The PDK used here is IHP SG13G2 with a modified .lib file: the timing, capacitance and power values were changed, while the .lef, .gds and wire RC files are unchanged. All results below are for the modified .lib, and differ from what the original PDK gives.

## config.mk

```make
export PLATFORM = ihp-sg13g2
export DESIGN_NAME = incr_arb_flat
export DESIGN_NICKNAME = d
export VERILOG_FILES = /design/src/rtl/incr_arb_pkg.sv /design/src/rtl/incr_arb_if.sv /design/src/rtl/incr_arb_incr_unit.sv /design/src/rtl/incr_arb.sv /design/src/flat_wrapper.sv
export SDC_FILE = /design/constraint.sdc
export NUM_CORES = 1
export LEC_CHECK = 0
export BUFFER_PORTS_ARGS = -buffer_cell sg13g2_buf_2
export CAP_MARGIN = 15
export CORE_MARGIN = 17
export CORE_UTILIZATION = 30
export DETAILED_ROUTE_END_ITERATION = 10
export HOLD_SLACK_MARGIN = 0.03
export LIB_FILES = /design/modified/sg13g2_stdcell_typ_1p20V_25C.lib
export PLACE_DENSITY_LB_ADDON = 0.05
export RECOVER_POWER = 25
export SLEW_MARGIN = 20
export SYNTH_ARGS = -nofsm -noshare
export SYNTH_HDL_FRONTEND = slang
export SYNTH_SLANG_ARGS = --single-unit
```

## constraint.sdc

```tcl
create_clock -name pulse -period 1.9 [get_ports pulse]
set_input_delay 0 -clock pulse [delete_from_list [all_inputs] [get_ports pulse]]
set_output_delay 0 -clock pulse [all_outputs]
set_load 0.01 [all_outputs]
```

## src/rtl/incr_arb_pkg.sv

```systemverilog
// incr_arb shared definitions: channel/width defaults and FSM encoding.
// Imported by the interface, the incrementer and the arbiter top.
package incr_arb_pkg;

   localparam int NREQ_DEF  = 4;
   localparam int WIDTH_DEF = 4;
   localparam int IDXW      = 2;

   typedef enum logic {
      IDLE = 1'b0,
      UPD  = 1'b1
   } state_t;

endpackage

```

## src/rtl/incr_arb_if.sv

```systemverilog
// incr_arb channel bus: en/req/clr from the requesters,
// ack/wrap strobes, packed counts, grant index and busy back.
interface incr_arb_if
   import incr_arb_pkg::*;
#(
   parameter int NREQ  = NREQ_DEF,
   parameter int WIDTH = WIDTH_DEF
) ();

   logic                    en;
   logic [NREQ-1:0]         req;
   logic [NREQ-1:0]         clr;
   logic [NREQ-1:0]         ack;
   logic [NREQ-1:0]         wrap;
   logic [NREQ*WIDTH-1:0]   cnt_all;
   logic [IDXW-1:0]         gnt_idx;
   logic                    busy;

   modport master (
      output en, req, clr,
      input  ack, wrap, cnt_all, gnt_idx, busy
   );

   modport slave (
      input  en, req, clr,
      output ack, wrap, cnt_all, gnt_idx, busy
   );

endinterface

```

## src/rtl/incr_arb_incr_unit.sv

```systemverilog
// incr_unit: the single shared WIDTH-bit +1 adder.
// a_i count in, y_o count+1 mod 2^WIDTH, co_o carry (wrap).
module incr_unit
   import incr_arb_pkg::*;
#(
   parameter int WIDTH = WIDTH_DEF
) (
   input  logic [WIDTH-1:0] a_i,
   output logic [WIDTH-1:0] y_o,
   output logic             co_o
);

   assign {co_o, y_o} = {1'b0, a_i} + (WIDTH+1)'(1);

endmodule

```

## src/rtl/incr_arb.sv

```systemverilog
// incr_arb: round-robin arbiter sharing one incrementer among
// NREQ counters. Ports: pulse (clock), rst_n (sync low), bus (slave).
module incr_arb
   import incr_arb_pkg::*;
#(
   parameter int NREQ  = NREQ_DEF,
   parameter int WIDTH = WIDTH_DEF
) (
   input  logic     pulse,
   input  logic     rst_n,
   incr_arb_if.slave bus
);

   state_t            state_q, state_d;
   logic [IDXW-1:0]   ptr_q, ptr_d;
   logic [IDXW-1:0]   gnt_q, gnt_d;
   logic [NREQ-1:0]   ack_q, ack_d;
   logic [NREQ-1:0]   wrap_q, wrap_d;
   logic [WIDTH-1:0]  cnt_q [NREQ];
   logic [WIDTH-1:0]  cnt_d [NREQ];
   logic [NREQ-1:0]   elig;
   logic [WIDTH-1:0]  inc_y;
   logic              inc_co;

   // First eligible channel at or after ptr, ascending modulo NREQ.
   function automatic logic [IDXW-1:0] rr_pick(
      input logic [NREQ-1:0] el,
      input logic [IDXW-1:0] ptr
   );
      logic [IDXW-1:0] idx;
      logic            found;
      rr_pick = ptr;
      found   = 1'b0;
      for (int k = 0; k < NREQ; k++) begin
         idx = IDXW'((int'(ptr) + k) % NREQ);
         if (!found && el[idx]) begin
            rr_pick = idx;
            found   = 1'b1;
         end
      end
   endfunction

   incr_unit #(.WIDTH(WIDTH)) u_inc (
      .a_i  (cnt_q[gnt_q]),
      .y_o  (inc_y),
      .co_o (inc_co)
   );

   // A channel acked this cycle still shows req; masking it
   // prevents a second count before the requester can drop.
   assign elig = bus.req & ~ack_q;

   always_ff @(posedge pulse) begin
      if (!rst_n) begin
         state_q <= IDLE;
         ptr_q   <= '0;
         gnt_q   <= '0;
         ack_q   <= '0;
         wrap_q  <= '0;
         for (int i = 0; i < NREQ; i++) cnt_q[i] <= '0;
      end else begin
         state_q <= state_d;
         ptr_q   <= ptr_d;
         gnt_q   <= gnt_d;
         ack_q   <= ack_d;
         wrap_q  <= wrap_d;
         for (int i = 0; i < NREQ; i++) cnt_q[i] <= cnt_d[i];
      end
   end

   always_comb begin
      state_d = state_q;
      gnt_d   = gnt_q;
      unique case (state_q)
         IDLE: begin
            if (bus.en && |elig) begin
               gnt_d   = rr_pick(elig, ptr_q);
               state_d = UPD;
            end
         end
         UPD: state_d = IDLE;
         default: state_d = IDLE;
      endcase
   end

   // Update datapath; clr overrides the increment and its wrap.
   always_comb begin
      ack_d  = '0;
      wrap_d = '0;
      ptr_d  = ptr_q;
      for (int i = 0; i < NREQ; i++) cnt_d[i] = cnt_q[i];
      if (state_q == UPD) begin
         cnt_d[gnt_q]  = inc_y;
         ack_d[gnt_q]  = 1'b1;
         wrap_d[gnt_q] = inc_co;
         ptr_d         = IDXW'((int'(gnt_q) + 1) % NREQ);
      end
      for (int i = 0; i < NREQ; i++) begin
         if (bus.clr[i]) begin
            cnt_d[i]  = '0;
            wrap_d[i] = 1'b0;
         end
      end
   end

   always_comb begin
      bus.cnt_all = '0;
      for (int i = 0; i < NREQ; i++) begin
         bus.cnt_all[i*WIDTH +: WIDTH] = cnt_q[i];
      end
   end

   assign bus.ack     = ack_q;
   assign bus.wrap    = wrap_q;
   assign bus.gnt_idx = gnt_q;
   assign bus.busy    = (state_q == UPD);

endmodule

```

## src/flat_wrapper.sv

```systemverilog
// flat-port wrapper written by rule: the top's interface ports become plain ports
module incr_arb_flat import incr_arb_pkg::*;
#(
   parameter int NREQ  = NREQ_DEF,
   parameter int WIDTH = WIDTH_DEF
)
  (pulse, rst_n, bus_en, bus_req, bus_clr, bus_ack, bus_wrap, bus_cnt_all, bus_gnt_idx, bus_busy);
  incr_arb_if #(.NREQ(NREQ), .WIDTH(WIDTH)) bus_i ();
  input  logic pulse;
  input  logic rst_n;
  input wire logic [$bits(bus_i.en)-1:0] bus_en;
  input wire logic [$bits(bus_i.req)-1:0] bus_req;
  input wire logic [$bits(bus_i.clr)-1:0] bus_clr;
  output wire logic [$bits(bus_i.ack)-1:0] bus_ack;
  output wire logic [$bits(bus_i.wrap)-1:0] bus_wrap;
  output wire logic [$bits(bus_i.cnt_all)-1:0] bus_cnt_all;
  output wire logic [$bits(bus_i.gnt_idx)-1:0] bus_gnt_idx;
  output wire logic [$bits(bus_i.busy)-1:0] bus_busy;
  assign bus_i.en = bus_en;
  assign bus_i.req = bus_req;
  assign bus_i.clr = bus_clr;
  assign bus_ack = bus_i.ack;
  assign bus_wrap = bus_i.wrap;
  assign bus_cnt_all = bus_i.cnt_all;
  assign bus_gnt_idx = bus_i.gnt_idx;
  assign bus_busy = bus_i.busy;
  incr_arb #(.NREQ(NREQ), .WIDTH(WIDTH)) u_core (.pulse(pulse), .rst_n(rst_n), .bus(bus_i));
endmodule
```

## ihp-sg13g2_excerpts/config.mk

```make
# Excerpt of ihp-sg13g2/config.mk
# A value set with ?= is a default, which the design's own settings replace.
export DONT_USE_CELLS += \
sg13g2_lgcp_1 \
sg13g2_sighold \
sg13g2_slgcp_1 \
sg13g2_dfrbp_2
export IO_PLACER_V ?= Metal2
export IO_PLACER_H ?= Metal3
export CORE_MARGIN ?= 17.5
export PLACE_DENSITY ?= 0.65
export MIN_ROUTING_LAYER    ?= Metal2
export MAX_ROUTING_LAYER    ?= Metal5
```

## ihp-sg13g2_excerpts/tech.lef

```lef
# Excerpt of ihp-sg13g2/lef/sg13g2_tech.lef
LAYER Metal2
  TYPE ROUTING ;
  DIRECTION VERTICAL ;
  PITCH 0.48 ;
  WIDTH 0.20 ;
END Metal2
LAYER Metal3
  TYPE ROUTING ;
  DIRECTION HORIZONTAL ;
  PITCH 0.42 ;
  WIDTH 0.20 ;
END Metal3
LAYER Metal4
  TYPE ROUTING ;
  DIRECTION VERTICAL ;
  PITCH 0.48 ;
  WIDTH 0.20 ;
END Metal4
LAYER Metal5
  TYPE ROUTING ;
  DIRECTION HORIZONTAL ;
  PITCH 0.42 ;
  WIDTH 0.20 ;
END Metal5
# Excerpt of ihp-sg13g2/lef/sg13g2_stdcell.lef
SITE CoreSite
  CLASS CORE ;
  SIZE 0.48 BY 3.78 ;
END CoreSite
```

## ihp-sg13g2_excerpts/setRC.tcl

```tcl
# Excerpt of ihp-sg13g2/setRC.tcl
# kohm/um and pF/um, for estimates until the routed wires are extracted.
set_layer_rc -layer Metal2 -resistance 2.53519E-03 -capacitance 1.69121E-04
set_layer_rc -layer Metal3 -resistance 1.54329E-03 -capacitance 1.82832E-04
set_layer_rc -layer Metal4 -resistance 6.31424E-04 -capacitance 1.66454E-04
set_layer_rc -layer Metal5 -resistance 6.84051E-04 -capacitance 8.57431E-05
set_wire_rc -signal -resistance 2.07259E-03 -capacitance 1.73072E-04
set_wire_rc -clock -resistance 2.48603E-03 -capacitance 1.44812E-04
```

## ihp-sg13g2_excerpts/modified/cells.lib

```liberty
/* Modified .lib (not the original IHP SG13G2 values) */
/* Excerpt of the modified library that the flow read. Cells: for some kinds of gate, the type with
   the most total area after synthesis (run 1). It also covers part of the worst setup path after
   layout (run 1). Delay tables are given for some arcs of that path, cut to the rows and columns
   near its slews and loads. Where several tables fit an arc's edges, the slowest sets its delay;
   tables that set no delay on this path are left out. Further tables are examples, with their first
   few index points only. Other cells, attributes and tables are omitted. */
/* /design/modified/sg13g2_stdcell_typ_1p20V_25C.lib (modified) */
library (sg13g2_stdcell_typ_1p20V_25C) {
  delay_model : table_lookup;
  capacitive_load_unit (1,pf);
  leakage_power_unit : "1pW";
  time_unit : "1ns";
  voltage_unit : "1V";
  nom_voltage : 1.2;
  power_lut_template (POWER_7x7ds1) {
    variable_1 : input_transition_time;
    variable_2 : total_output_net_capacitance;
  }
  lu_table_template (TIMING_DELAY_7x7ds1) {
    variable_1 : input_net_transition;
    variable_2 : total_output_net_capacitance;
  }
  power_lut_template (passive_POWER_7x1ds1) {
    variable_1 : input_transition_time;
  }
  cell (sg13g2_a21oi_1) {
    area : 9.072;
    cell_leakage_power : 240.402;
    pin (Y) {
      direction : "output";
      function : "!((A1*A2)+B1)";
      timing () {
        related_pin : "A2";
        timing_sense : negative_unate;
        timing_type : combinational;
        cell_fall (TIMING_DELAY_7x7ds1) {
          index_1 ("0.0966, 0.174, 0.3294");
          index_2 ("0.001, 0.0234");
          values ( \
            "0.118216, 0.2862", \
            "0.149073, 0.338914", \
            "0.191991, 0.425849" \
          );
        }
      }
    }
    pin (A1) {
      direction : "input";
      capacitance : 0.00301392;
      rise_capacitance : 0.00298592;
      fall_capacitance : 0.00304192;
    }
    pin (A2) {
      direction : "input";
      capacitance : 0.00304949;
      rise_capacitance : 0.00309582;
      fall_capacitance : 0.00300316;
    }
    pin (B1) {
      direction : "input";
      capacitance : 0.00287829;
      rise_capacitance : 0.0029488;
      fall_capacitance : 0.00280779;
    }
  }
  cell (sg13g2_and2_1) {
    area : 9.072;
    cell_leakage_power : 388.06;
    pin (X) {
      direction : "output";
      function : "(A*B)";
    }
    pin (A) {
      direction : "input";
      capacitance : 0.00185607;
      rise_capacitance : 0.00185739;
      fall_capacitance : 0.00185474;
    }
    pin (B) {
      direction : "input";
      capacitance : 0.00185137;
      rise_capacitance : 0.00189033;
      fall_capacitance : 0.0018124;
    }
  }
  cell (sg13g2_and3_2) {
    area : 12.7008;
    pin (X) {
      direction : "output";
      function : "(A*B*C)";
      timing () {
        related_pin : "C";
        timing_sense : positive_unate;
        timing_type : combinational;
        cell_fall (TIMING_DELAY_7x7ds1) {
          index_1 ("0.0186, 0.0966, 0.174");
          index_2 ("0.001, 0.0468");
          values ( \
            "0.119674, 0.217537", \
            "0.179381, 0.27832", \
            "0.223482, 0.32519" \
          );
        }
      }
    }
    pin (A) {
      direction : "input";
      capacitance : 0.00186476;
      rise_capacitance : 0.00186203;
      fall_capacitance : 0.00186748;
    }
    pin (B) {
      direction : "input";
      capacitance : 0.00184249;
      rise_capacitance : 0.00187671;
      fall_capacitance : 0.00180828;
    }
    pin (C) {
      direction : "input";
      capacitance : 0.00184532;
      rise_capacitance : 0.00188775;
      fall_capacitance : 0.0018029;
    }
  }
  cell (sg13g2_buf_1) {
    area : 7.2576;
    cell_leakage_power : 274.689;
    pin (X) {
      direction : "output";
      function : "A";
      timing () {
        related_pin : "A";
        timing_sense : positive_unate;
        timing_type : combinational;
        cell_rise (TIMING_DELAY_7x7ds1) {
          index_1 ("0.0186, 0.0966, 0.174");
          index_2 ("0.001, 0.0234, 0.039");
          values ( \
            "0.0521859, 0.121081, 0.166836", \
            "0.087123, 0.156689, 0.202519", \
            "0.108977, 0.179318, 0.22506" \
          );
        }
      }
    }
    pin (A) {
      direction : "input";
      capacitance : 0.00162964;
      rise_capacitance : 0.00165077;
      fall_capacitance : 0.00160852;
    }
  }
  cell (sg13g2_dfrbpq_1) {
    area : 48.9888;
    cell_leakage_power : 678.986;
    pin (Q) {
      direction : "output";
      function : "IQ";
      timing () {
        related_pin : "CLK";
        timing_sense : non_unate;
        timing_type : rising_edge;
        cell_rise (TIMING_DELAY_7x7ds1) {
          index_1 ("0.0186, 0.0966, 0.174");
          index_2 ("0.039, 0.0648");
          values ( \
            "0.399957, 0.50848", \
            "0.457732, 0.565715", \
            "0.496293, 0.60426" \
          );
        }
      }
    }
    pin (CLK) {
      direction : "input";
      capacitance : 0.00204956;
      rise_capacitance : 0.00219732;
      fall_capacitance : 0.00187718;
      internal_power () {
        rise_power (passive_POWER_7x1ds1) {
          index_1 ("0.0186, 0.0966, 0.174");
          values ( \
            "0.013919, 0.0134322, 0.0134655" \
          );
        }
      }
    }
    pin (D) {
      direction : "input";
      capacitance : 0.00105052;
      rise_capacitance : 0.00104305;
      fall_capacitance : 0.00105799;
    }
    pin (RESET_B) {
      direction : "input";
      capacitance : 0.00376413;
      rise_capacitance : 0.00377148;
      fall_capacitance : 0.003758;
    }
    ff (IQ,IQN) {
      clear : "RESET_B'";
      clocked_on : "CLK";
      next_state : "D";
    }
  }
  cell (sg13g2_inv_1) {
    area : 5.4432;
    cell_leakage_power : 174.519;
    pin (Y) {
      direction : "output";
      function : "!(A)";
      timing () {
        related_pin : "A";
        timing_sense : negative_unate;
        timing_type : combinational;
        cell_rise (TIMING_DELAY_7x7ds1) {
          index_1 ("0.0186, 0.0966, 0.174");
          index_2 ("0.001, 0.0234, 0.039");
          values ( \
            "0.0207703, 0.0857459, 0.129418", \
            "0.0402317, 0.128653, 0.174065", \
            "0.0499539, 0.16264, 0.213349" \
          );
        }
      }
    }
    pin (A) {
      direction : "input";
      capacitance : 0.00266673;
      rise_capacitance : 0.00271486;
      fall_capacitance : 0.00261861;
    }
  }
  cell (sg13g2_mux4_1) {
    area : 38.1024;
    cell_leakage_power : 976.448;
    pin (X) {
      direction : "output";
      function : "(A0*(!S0*!S1))+(A1*(S0*!S1))+(A2*(!S0*S1))+(A3*(S0*S1))";
      timing () {
        related_pin : "S0";
        timing_sense : negative_unate;
        timing_type : combinational;
        when : "(A2 * !A3 * S1)";
        cell_fall (TIMING_DELAY_7x7ds1) {
          index_1 ("0.174, 0.3294");
          index_2 ("0.001, 0.0234");
          values ( \
            "0.37135, 0.486772", \
            "0.424493, 0.539642" \
          );
        }
      }
      internal_power () {
        related_pin : "S1";
        rise_power (POWER_7x7ds1) {
          index_1 ("0.0186, 0.0966");
          index_2 ("0.001, 0.0234, 0.039");
          values ( \
            "0.00699028, 0.00727153, 0.00731449", \
            "0.00726608, 0.00760673, 0.00762911" \
          );
        }
      }
    }
    pin (A0) {
      direction : "input";
      capacitance : 0.00239286;
      rise_capacitance : 0.00243026;
      fall_capacitance : 0.00235547;
    }
    pin (A1) {
      direction : "input";
      capacitance : 0.00237338;
      rise_capacitance : 0.00240847;
      fall_capacitance : 0.00233829;
    }
    pin (A2) {
      direction : "input";
      capacitance : 0.0023917;
      rise_capacitance : 0.00242761;
      fall_capacitance : 0.0023558;
    }
    pin (A3) {
      direction : "input";
      capacitance : 0.00244482;
      rise_capacitance : 0.00247972;
      fall_capacitance : 0.00240991;
    }
    pin (S0) {
      direction : "input";
      capacitance : 0.00709395;
      rise_capacitance : 0.00845437;
      fall_capacitance : 0.00573353;
    }
    pin (S1) {
      direction : "input";
      capacitance : 0.00431552;
      rise_capacitance : 0.00436304;
      fall_capacitance : 0.00426801;
    }
  }
  cell (sg13g2_nand2b_1) {
    area : 9.072;
    cell_leakage_power : 272.67;
    pin (Y) {
      direction : "output";
      function : "!(!A_N*B)";
      timing () {
        related_pin : "A_N";
        timing_sense : positive_unate;
        timing_type : combinational;
        cell_rise (TIMING_DELAY_7x7ds1) {
          index_1 ("0.0186, 0.0966, 0.174");
          index_2 ("0.001, 0.0234");
          values ( \
            "0.051569, 0.116387", \
            "0.0845867, 0.14997", \
            "0.10541, 0.171392" \
          );
        }
      }
    }
    pin (A_N) {
      direction : "input";
      capacitance : 0.00217491;
      rise_capacitance : 0.00220394;
      fall_capacitance : 0.00214589;
    }
    pin (B) {
      direction : "input";
      capacitance : 0.00293461;
      rise_capacitance : 0.0030494;
      fall_capacitance : 0.00281983;
    }
  }
  cell (sg13g2_nor2_1) {
    area : 7.2576;
    cell_leakage_power : 180.773;
    pin (Y) {
      direction : "output";
      function : "!(A+B)";
      timing () {
        related_pin : "A";
        timing_sense : negative_unate;
        timing_type : combinational;
        cell_rise (TIMING_DELAY_7x7ds1) {
          index_1 ("0.0186, 0.0966");
          index_2 ("0.001, 0.0234");
          values ( \
            "0.0415284, 0.171188", \
            "0.0649545, 0.202" \
          );
        }
      }
      internal_power () {
        related_pin : "B";
        rise_power (POWER_7x7ds1) {
          index_1 ("0.0186, 0.0966");
          index_2 ("0.001, 0.0234, 0.039");
          values ( \
            "0.00257644, 0.00305833, 0.00306122", \
            "0.00248022, 0.00276618, 0.00280715" \
          );
        }
      }
    }
    pin (A) {
      direction : "input";
      capacitance : 0.00264539;
      rise_capacitance : 0.0026206;
      fall_capacitance : 0.00267019;
    }
    pin (B) {
      direction : "input";
      capacitance : 0.00253958;
      rise_capacitance : 0.00260371;
      fall_capacitance : 0.00247545;
    }
  }
  cell (sg13g2_o21ai_1) {
    area : 9.072;
    cell_leakage_power : 211.489;
    pin (Y) {
      direction : "output";
      function : "!((A1+A2)*B1)";
      timing () {
        related_pin : "A1";
        timing_sense : negative_unate;
        timing_type : combinational;
        cell_rise (TIMING_DELAY_7x7ds1) {
          index_1 ("0.0186, 0.0966, 0.174");
          index_2 ("0.001, 0.0234, 0.039");
          values ( \
            "0.100931, 0.337677, 0.499786", \
            "0.143976, 0.386608, 0.549145", \
            "0.171965, 0.428485, 0.591616" \
          );
        }
      }
    }
    pin (A1) {
      direction : "input";
      capacitance : 0.00256238;
      rise_capacitance : 0.00263278;
      fall_capacitance : 0.00249198;
    }
    pin (A2) {
      direction : "input";
      capacitance : 0.00253886;
      rise_capacitance : 0.00268093;
      fall_capacitance : 0.00239678;
    }
    pin (B1) {
      direction : "input";
      capacitance : 0.00243932;
      rise_capacitance : 0.00250771;
      fall_capacitance : 0.00237093;
    }
  }
  cell (sg13g2_or2_1) {
    area : 9.072;
    cell_leakage_power : 288.386;
    pin (X) {
      direction : "output";
      function : "(A+B)";
      timing () {
        related_pin : "A";
        timing_sense : positive_unate;
        timing_type : combinational;
        cell_rise (TIMING_DELAY_7x7ds1) {
          index_1 ("0.0186, 0.0966");
          index_2 ("0.001, 0.0234");
          values ( \
            "0.0586214, 0.127235", \
            "0.0972716, 0.166429" \
          );
        }
      }
    }
    pin (A) {
      direction : "input";
      capacitance : 0.00180219;
      rise_capacitance : 0.00179529;
      fall_capacitance : 0.00180908;
    }
    pin (B) {
      direction : "input";
      capacitance : 0.0016769;
      rise_capacitance : 0.00171474;
      fall_capacitance : 0.00163905;
    }
  }
  cell (sg13g2_tiehi) {
    area : 7.2576;
    cell_leakage_power : 120.197;
    pin (L_HI) {
      direction : "output";
      function : "1";
    }
  }
  cell (sg13g2_xnor2_1) {
    area : 14.5152;
    cell_leakage_power : 498.604;
    pin (Y) {
      direction : "output";
      function : "!(A^B)";
      timing () {
        related_pin : "B";
        timing_sense : non_unate;
        timing_type : combinational;
        cell_rise (TIMING_DELAY_7x7ds1) {
          index_1 ("0.0186, 0.0966");
          index_2 ("0.001, 0.0234");
          values ( \
            "0.0480828, 0.183814", \
            "0.0769479, 0.220547" \
          );
        }
      }
    }
    pin (A) {
      direction : "input";
      capacitance : 0.00511583;
      rise_capacitance : 0.00514603;
      fall_capacitance : 0.00508563;
    }
    pin (B) {
      direction : "input";
      capacitance : 0.00463036;
      rise_capacitance : 0.00464975;
      fall_capacitance : 0.00461098;
    }
  }
}
```

(results with the modified .lib)
The excerpt's cells in the synthesized netlist (run 1)

Cells by type:

| cell             | count | area of all instances (sq um) |
|---|---|---|
| dfrbpq_1         | 31    | 1,518.7 |
| nor2_1           | 23    | 166.9 |
| mux4_1           | 4     | 152.4 |
| a21oi_1          | 16    | 145.2 |
| o21ai_1          | 13    | 117.9 |
| nand2b_1         | 12    | 108.9 |
| buf_1            | 8     | 58.1 |
| and2_1           | 5     | 45.4 |
| xnor2_1          | 2     | 29.0 |
| or2_1            | 2     | 18.1 |
| and3_2           | 1     | 12.7 |
| inv_1            | 2     | 10.9 |
| tiehi            | 1     | 7.3 |
| other types (14) | 39    | 429.9 |
| total            | 159   | 2,821.3 |

Cell delays on the worst setup path of the routed design (run 1)

Extracted parasitics: loads include the wires, and delays are computed at the effective capacitance, not at the whole load.

Path type: reg-to-reg
Launch clock arrival: 0.2201 ns

Arcs:

| cell     | pins     | transitions  | wire delay to the input (ns) | input transition (ns) | load capacitance (pF) | arc delay (ns) |
|---|---|---|---|---|---|---|
| dfrbpq_1 | CLK to Q | rise to rise | 0.0000                       | 0.0379                | 0.0416                | 0.4248 |
| mux4_1   | S0 to X  | rise to fall | 0.0005                       | 0.2618                | 0.0142                | 0.4691 |
| and3_2   | C to X   | fall to fall | 0.0002                       | 0.1086                | 0.0141                | 0.2145 |
| xnor2_1  | B to Y   | fall to rise | 0.0002                       | 0.0566                | 0.0185                | 0.1708 |
| a21oi_1  | A2 to Y  | rise to fall | 0.0003                       | 0.1836                | 0.0030                | 0.1689 |

Arrival: 1.6693 ns
Required time: 1.8806 ns
Slack: 0.2113 ns

(results with the modified .lib)
==> results by group, run 1 <==
Synth
  • Simple-Gate Fraction of Synth Area: 22.25%
  • Xor/xnor share of the synthesized area: 2.058%
  • Largest cells by area after synthesis: dfrbpq_1, nor2_1, mux4_1
  • Synth Register Bits: 31
  • Compound-Gate Fraction of Synth Area: 11.51%
  • Yosys cell types: 27
  • Post-synth design cell area: 2821 um2
  • Area leader, netlist: dfrbpq_1
  • Post-synthesis sequential area ratio: 53.83%
  • Syn Area/Cell: 17.74 um2
  • Post-synthesis mux area share: 6.045%
  • Post-synth top area share: 53.83%
  • Mapped Cells: 159
  • Yosys warns: 1
  • Largest family of logic cells by synthesized area: simple AND/OR/NAND/NOR gates

Floorplan
  • N_taps: 0
  • Die Width: 131.0 um
  • Initial Utilization: 30.95%
  • Core area: 9117 um2
  • Die ar.: 17150 um2
  • Cell Rows: 25
  • Die Height: 131.0 um
  • Ports: 38

Layout
  • Layout Nets: 252
  • Post-Layout Cell Count: 240
  • Synth-to-layout area growth: 24.63%
  • Share of layout cells above drive strength 1: 14.17%
  • Filler Cell Count: 606
  • Antenna diodes: 0
  • Final Util: 38.57%
  • Area of the multi-input gates: 1181 um2
  • Sequential Area: 1519 um2

CTS
  • TritonCTS Buffers: 9
  • Root Driver: buf_4
  • Clock Pin Slew Worst Setup and Hold Paths: 0.04 ns
  • H-tree depth: 3
  • CTS tree: done
  • CTS-repair resized insts: 0
  • Clk Latency, worst-skew pair: 0.22 ns
  • CTS max path bufs: 2
  • Clk sinks: 31

Global routing
  • Total GRT Usage: 5.009%
  • Gr ovfl total: 0
  • Initial antenna violation count: 0
  • Vias in the first global route: 1389
  • First-pass GRT wire length: 9072 um
  • Largest net degree at the start of global routing: 9

Worst setup path
  • Worst setup SP type: flip-flop
  • Cells on worst reg2reg path: 4
  • Worst EP arrival: 1.67 ns
  • Endpoint class of the critical path: flip-flop
  • CP Max Fanout: 5
  • Setup Crit Path Kind: reg -> reg
  • Flop2flop setup slack: 0.21 ns
  • CP Data Required Time: 1.88 ns

Place
  • Number of port buffers: 37
  • Post-DP HPWL: 4757 um
  • GP Congestion: 0.5004
  • Placed insts: 222

Power
  • Cell Pwr Density: 458.3 nW/um2
  • Maximum vdd ir drop: 6.396 mV
  • Pwr Total: 0.001612 W
  • Pleak: 736.9 nW

Timing
  • Layout Skew: 0.006169 ns
  • Min Tclk post-route: 1.689 ns
  • Max-slew headroom: 86.11%
  • Total negative slack: 0 ns
  • Fin crit share: 88.88%
  • RSZ-0062 raised after global routing: no
  • Max-fanout violation count: 0
  • Final hold slack: 0.1194 ns
  • Final Hold Fails: 0
  • Worst slew pin tran: 0.3482 ns
  • Final Setup Violations: 0
  • Max Fclk: 592.2 MHz
  • Slew Limit Fails: 0

Route
  • DR vias/cell: 5.479
  • WL/cell: 24.63 um
  • Final WL: 5911 um
  • Final ANT Viol Nets: 0
  • DRC: 0
  • Drt pass-1 iters: 5
  • DRT iter0 DRCs: 41
  • Vias: 1315

Run status
  • Run status: completed

Hold path
  • Worst min-delay path class: in -> reg
  • Hold Path Depth: 4

Flow run
  • Max Cap Viol: 0
cells in the final DEF, fill, tap and decap left out, types with 2 or more instances in the layout:
cell,synthesis,layout
a21o_1,2,2
a21oi_1,16,16
a22oi_1,2,2
and2_1,5,5
and3_1,2,2
buf_1,8,23
buf_2,0,24
buf_4,0,9
dfrbpq_1,31,31
dlygate4sd3_1,0,4
inv_1,2,2
mux4_1,4,4
nand2_1,7,7
nand2b_1,12,12
nand3_1,3,3
nor2_1,23,23
nor2b_1,6,6
nor3_1,9,9
o21ai_1,13,13
or2_1,2,2
tiehi,1,31
xnor2_1,2,2
xor2_1,2,2
metrics by stage:
stage,worst slack (ns),instance area (um2)
floorplan,0.4197,3039
global placement,0.2227,3308
detailed placement,0.1600,3308
CTS,0.1230,3513
global route,0.07889,3516
finish,0.2113,3516
path summary, 6_finish.rpt:
path / startpoint / endpoint
min reg2reg: u_core.cnt_q[2][1] / u_core.cnt_q[2][1]
max: flip-flop / u_core.cnt_q[2][3]
min: rst_n / u_core.cnt_q[2][3]
max reg2reg: flip-flop / u_core.cnt_q[2][3]
synthesized netlist by cell type, drive strengths merged:
library cell  instances
nor3                  9
o21ai                13
and2                  5
a22oi                 2
nor2                 23
or2                   2
nand2b               12
a21o                  2
mux4                  4
nand2                 7
inv                   2
nand4                 1
or3                   1
tiehi                 1
nand3                 3
nand3b                1
and3                  3
buf                   9
mux2                  1
xnor2                 2
a221oi                1
dfrbpq               31
xor2                  2
nor2b                 6
a21oi                16
report_power, final:
group | internal (W) | switching (W)
Sequential | 0.00114 | 0.0000150
Clock | 0.000218 | 0.000120
Combinational | 0.0000652 | 0.0000518
Total | 0.00142 | 0.000187
cell families after synthesis:
family | Yosys count
and+or+nand+nor | 73
AOI/OAI and AO/OA | 34
DFF | 31
buffers and inverters | 11
muxes | 5
xor gates and xnor gates | 4
other | 1
area by class of cell:
type	count	area share [%]
flip-flops and latches	31	43.19
multi-input cells	116	33.59
repair buffers	50	12.54
tie cells	31	6.398
clock buffers	10	3.973
inverters	2	0.3096
metal layers:
layer | track usage, % | vias up | wire [um]
Metal1 | - | 704 | -
Metal2 | 11.97 | 597 | 3124
Metal3 | 8.403 | 14 | 2715
Metal4 | 0.1098 | 0 | 70
Metal5 | 0 | - | 0
sequential cells by signal (all words and copies together), names as in the netlist, named ones only:
name                count
u_core.ptr_q            2
u_core.bus.busy         1
u_core.cnt_q           16
u_core.bus.ack          4
u_core.bus.gnt_idx      2
u_core.bus.wrap         4
what timing repair did:
item / in CTS / in global routing
endpoints found under the setup margin: 0 / 1
hold endpoints to repair: 4 / 0
hold buffers: 4 / 0
setup buffers: 0 / 4
critical path: stages (launching register included):
cell	delay, ns
dfrbpq_1	0.42
mux4_1	0.47
and3_2	0.21
xnor2_1	0.17
a21oi_1	0.17
Note: power is estimated with default switching activity, not from simulation.
==> run 2, diff against run 1 <==
Clock period 1.9 ns to 1.59 ns, I/O delays scaled along.
(results with the modified .lib)
==> run 2 against run 1 <==
Effect of this change: core utilization increased by 1.2 points; clock skew down 0.00077 ns; first-iteration DRC count up 27%; sequential cell count is the same; non-clock buffer count rose by 8; total power grew 21%; via count grew 2.4%.
==> results by group, run 2 (same netlist as run 1, synthesis figures left out) <==
Layout
  • Layout Nets: 260
  • Synth-to-layout area growth: 28.55%
  • Most common cell after layout, fill and taps aside: tiehi
  • Share of layout cells above drive strength 1: 18.15%
  • Max reg flops: 16
  • Post-Layout Cell Count: 248
  • Antenna diodes: 0
  • Commonest cells after routing, fill and taps aside: tiehi, dfrbpq_1, buf_2, buf_1, nor2_1
  • Top reg by flops: u_core.cnt_q
  • Final Util: 39.78%

Worst setup path
  • CP Data Required Time: 1.60 ns
  • Bufs and invs on worst path: 2
  • CP peak stage delay: 0.32 ns
  • Worst-path cell chain: buf_2 -> mux4_1 -> and3_2 -> buf_1 -> nand4_1 -> nor3_1
  • Endpoint class of the critical path: flip-flop
  • Worst path top cell family by delay: simple AND/OR/NAND/NOR gates
  • Worst setup SP type: flip-flop
  • Flop2flop setup slack: 0.08 ns
  • Setup Crit Path Kind: reg -> reg
  • CP Max Fanout: 3
  • Worst EP arrival: 1.52 ns
  • CP max stage cell: mux4_1

Global routing
  • Largest net degree at the start of global routing: 9
  • Vias in the first global route: 1414
  • Gr ovfl total: 0
  • Initial antenna violation count: 0
  • First-pass GRT wire length: 8992 um
  • Total GRT Usage: 4.915%

Power
  • P_sw: 0.0002384 W
  • Maximum vdd ir drop: 7.406 mV
  • Pleak: 719.1 nW
  • Comb power frac: 7.8%
  • P_int: 0.001709 W
  • Share of power burned in registers: 70.8%
  • Clock group share of total power: 21.4%
  • Sw Share: 12.24%
  • Cell Pwr Density: 537.0 nW/um2

Timing
  • Max-fanout violation count: 0
  • Min Tclk post-route: 1.510 ns
  • Final Setup Violations: 0
  • Final Hold Fails: 0
  • Final hold slack: 0.1511 ns
  • Max Fclk: 662.3 MHz
  • Layout Skew: 0.005397 ns
  • Total negative slack: 0 ns
  • Slew Limit Fails: 0
  • Max-slew headroom: 89.28%
  • Worst slew pin tran: 0.2689 ns
  • Fin crit share: 94.96%

Route
  • Final WL: 6082 um
  • DRT iter0 DRCs: 52
  • Final ANT Viol Nets: 0
  • WL/cell: 24.52 um
  • DR vias/cell: 5.427
  • Vias: 1346
  • DRC: 0
  • Drt pass-1 iters: 4

CTS
  • Clock Pin Slew Worst Setup and Hold Paths: 0.04 ns
  • Clk Latency, worst-skew pair: 0.22 ns
  • CTS tree: done
  • Root Driver: buf_4
  • TritonCTS Buffers: 9
  • H-tree depth: 3
  • CTS max path bufs: 2
  • Clk sinks: 31

Run status
  • Run status: completed

Floorplan
  • Cell Rows: 25
  • Die Height: 131.0 um
  • Initial Utilization: 30.95%
  • Die Width: 131.0 um
  • Core area: 9117 um2
  • Die ar.: 17150 um2
  • Ports: 38
  • N_taps: 0

Place
  • Post-DP HPWL: 4816 um
  • Number of port buffers: 37
  • GP Congestion: 0.4927
  • Placed insts: 228

Flow run
  • Max Cap Viol: 0

Hold path
  • Worst min-delay path class: in -> reg
[run 2: cell count changes in the layout (fill, tap and decap cells not counted), moves of 3 or more]
cell     change
a21oi_2      +4
a21oi_1      -4
buf_1        +3
buf_2        +4
[run 2: per-layer routing]
metal | wire, um | up-vias | global-route usage, %
Metal4 | 103 | 0 | 0.1098
Metal2 | 3149 | 610 | 11.31
Metal5 | 0 | - | 0
Metal1 | - | 721 | -
Metal3 | 2829 | 15 | 8.566
[run 2: final timing paths]
| path | start | to | cells past startpoint |
|---|---|---|---|
| worst max-delay path | flip-flop | u_core.bus.wrap[2] | 6 |
| worst min-delay path | bus_en | u_core.bus.busy | 4 |
| worst max register to register | flip-flop | u_core.bus.wrap[2] | 6 |
| worst min register to register | u_core.cnt_q[2][1] | u_core.cnt_q[2][1] | 2 |
[run 2: area by class of cell]
class / instances / area (um2)
inverter: 2 / 10.89
multi-input combinational: 116 / 1216
fill: 618 / 5490
sequential: 31 / 1520
tie: 31 / 225.0
clock buffer: 10 / 139.7
timing repair buffer: 58 / 515.3
[run 2: repair_timing]
| item | in CTS | in global routing |
|---|---|---|
| resized for setup | 2 | 7 |
| endpoints found under the setup margin | 6 | 17 |
| endpoints found under the hold margin | 6 | 0 |
| pin swaps | 1 | 4 |
| hold buffers | 5 | 0 |
| setup buffers | 2 | 3 |
[run 2: through the flow]
stage          instance area, um2  setup slack [ns]  total power [W]
6_report                     3627           0.08021         0.001948
3_5_place_dp                 3351          -0.03131         0.001532
4_1_cts                      3602          0.009343         0.001958
3_3_place_gp                 3351           0.03534         0.001531
5_1_grt                      3627          -0.03205         0.002011
2_1_floorplan                3039            0.1097         0.001491
[run 2: tightest hold or removal path: cells and delay by family]
family | cells | cell delay, ns
and+or+nand+nor | 2 | 0.17
AOI/OAI and AO/OA | 1 | 0.08
buffers and inverters | 1 | 0.06
[run 2: power by group through the flow]
stage / sequential, W / combinational (W) / clock, W
floorplan: 0.00139 / 0.000105 / 0
global placement: 0.00139 / 0.000138 / 0
detailed placement: 0.00139 / 0.000138 / 0
CTS: 0.00138 / 0.000149 / 0.000430
global route: 0.00138 / 0.000168 / 0.000463
finish: 0.00138 / 0.000152 / 0.000417
==> run 3, diff against run 2 <==
Settings changed: CORE_ASPECT_RATIO set to 0.9, CORE_MARGIN 17 to unset, SKIP_CTS_REPAIR_TIMING set to 1.
(results with the modified .lib)
==> run 3 against run 2 <==
Effect of this change: non-clock buffer count decreased by 4; sequential cell count unchanged; first-iteration DRC count is 63% lower; critical path depth down 1; clock skew is 0.0034 ns higher; clock power down 1%; hold slack worse by 0.090 ns; clock-buffer cell count unchanged; critical path type unchanged; largest cell class unchanged.
==> results by group, run 3 (same netlist as run 1, synthesis figures left out) <==
Global routing
  • Initial antenna violation count: 0
  • Vias in the first global route: 1425
  • Total GRT Usage: 4.980%
  • Gr ovfl total: 0
  • First-pass GRT wire length: 9136 um
  • Largest net degree at the start of global routing: 9

Place
  • Cell Area, Placed: 3353 um2
  • Worst slack, placed: 0.01403 ns
  • GP Congestion: 0.4966
  • Number of port buffers: 37
  • Post-DP HPWL: 4885 um

CTS
  • CTS tree: done
  • TritonCTS Buffers: 9
  • CTS max path bufs: 2
  • Root Driver: buf_4
  • Clock Pin Slew Worst Setup and Hold Paths: 0.04 ns
  • Clk sinks: 31
  • Clk Latency, worst-skew pair: 0.22 ns
  • H-tree depth: 3

Worst setup path
  • Worst setup SP type: flip-flop
  • Cells on worst reg2reg path: 5
  • CP max stage cell: mux4_1
  • Setup Crit Path Kind: reg -> reg
  • Crit. path cell count: 5
  • Worst-path cell chain: mux4_1 -> buf_1 -> nand2_1 -> xor2_1 -> a21oi_1
  • Worst EP arrival: 1.51 ns
  • CP peak stage delay: 0.37 ns
  • Flop2flop setup slack: 0.08 ns
  • CP Max Fanout: 6
  • Worst path top cell family by delay: multiplexers
  • CP Data Required Time: 1.59 ns
  • Endpoint class of the critical path: flip-flop
  • Bufs and invs on worst path: 1

Timing
  • Max-fanout violation count: 0
  • Slew Limit Fails: 0
  • Max Fclk: 662.3 MHz
  • Min Tclk post-route: 1.510 ns
  • Worst slew pin tran: 0.2523 ns
  • Fin crit share: 94.97%
  • Layout Skew: 0.008801 ns
  • Total negative slack: 0 ns
  • Final Setup Violations: 0
  • Max-slew headroom: 89.94%
  • RSZ-0062 raised after global routing: yes
  • Final hold slack: 0.06082 ns
  • Post-route worst setup slack: 0.08001 ns
  • Final Hold Fails: 0

Layout
  • Max reg flops: 16
  • Synth-to-layout area growth: 26.17%
  • Antenna diodes: 0
  • Commonest cells after routing, fill and taps aside: tiehi, dfrbpq_1, buf_2, buf_1, nor2_1
  • Layout Nets: 256
  • Top reg by flops: u_core.cnt_q
  • Filler Cell Count: 590
  • Most common cell after layout, fill and taps aside: tiehi
  • Share of layout cells above drive strength 1: 16.39%
  • Fin area: 3560 um2

Power
  • Share of power burned in registers: 71.2%
  • Sw Share: 12.05%
  • Clock group share of total power: 21.3%
  • Pwr Total: 0.001940 W
  • Maximum vdd ir drop: 2.431 mV
  • Cell Pwr Density: 545.0 nW/um2
  • P_int: 0.001705 W
  • P_sw: 0.0002338 W
  • Comb power frac: 7.5%
  • Pleak: 697.3 nW

Route
  • Metal2 Routed Length: 3024 um
  • Metal3 wire len: 2982 um
  • DRT iter0 DRCs: 19
  • DR vias/cell: 5.451
  • Drt pass-1 iters: 4
  • Final ANT Viol Nets: 0
  • Final WL: 6071 um
  • WL/cell: 24.88 um
  • DRC: 0
  • Vias: 1330
  • Metal4 Wirelength: 64 um

Hold path
  • Hold Path Depth: 3
  • Worst min-delay path class: in -> reg

Flow run
  • Max Cap Viol: 0

Floorplan
  • Initial Utilization: 31.89%
  • Core area: 8847 um2
  • Die Width: 137.2 um
  • Die ar.: 17430 um2
  • Ports: 38
  • Cell Rows: 23
  • Die Height: 127 um
  • N_taps: 0

Run status
  • Run status: completed
-- run 3: cell type report --
cell class / instances / area (um2) / share of cell area, %
Clock buffer: 10 / 139.7 / 3.925
Timing Repair Buffer: 54 / 475.4 / 13.35
Multi-Input combinational cell: 116 / 1188 / 33.38
Sequential cell: 31 / 1520 / 42.71
Inverter: 2 / 10.89 / 0.3058
Tie cell: 31 / 225.0 / 6.320
-- run 3: path summary, 6_finish.rpt --
check                      from                 end
max                   flip-flop  u_core.cnt_q[1][2]
min                       rst_n   u_core.bus.ack[2]
min reg2reg  u_core.cnt_q[1][1]  u_core.cnt_q[1][1]
max reg2reg           flip-flop  u_core.cnt_q[1][2]
-- run 3: worst register-to-register path, delay by kind of cell (launching register included) --
kind	cells	stage delay [ns]
AND/OR/NAND/NOR	1	0.07
AO/OA/AOI/OAI	1	0.17
XOR/XNOR	1	0.18
flip-flops	1	0.35
buffers and inverters	1	0.16
multiplexers	1	0.37
-- run 3: per-stage QoR --
stage | instances | utilization [%]
global placement | 228 | 37.90
finish | 244 | 40.24
detailed placement | 228 | 37.90
CTS | 238 | 39.48
floorplan | 189 | -
global route | 244 | 40.24
-- run 3: layer usage --
layer	GRT usage (%)	vias up	part of all wire [%]
Metal1	-	713	-
Metal3	8.829	10	49
Metal4	0	0	1.1
Metal2	11.43	607	50
Metal5	0	-	0
-- run 3: power by group through the flow --
stage          clock [W]  combinational (W)  sequential, W
2_1_floorplan          0           0.000105        0.00139
3_3_place_gp           0           0.000137        0.00139
3_5_place_dp           0           0.000136        0.00140
4_1_cts         0.000430           0.000137        0.00138
5_1_grt         0.000466           0.000160        0.00138
6_report        0.000412           0.000146        0.00138
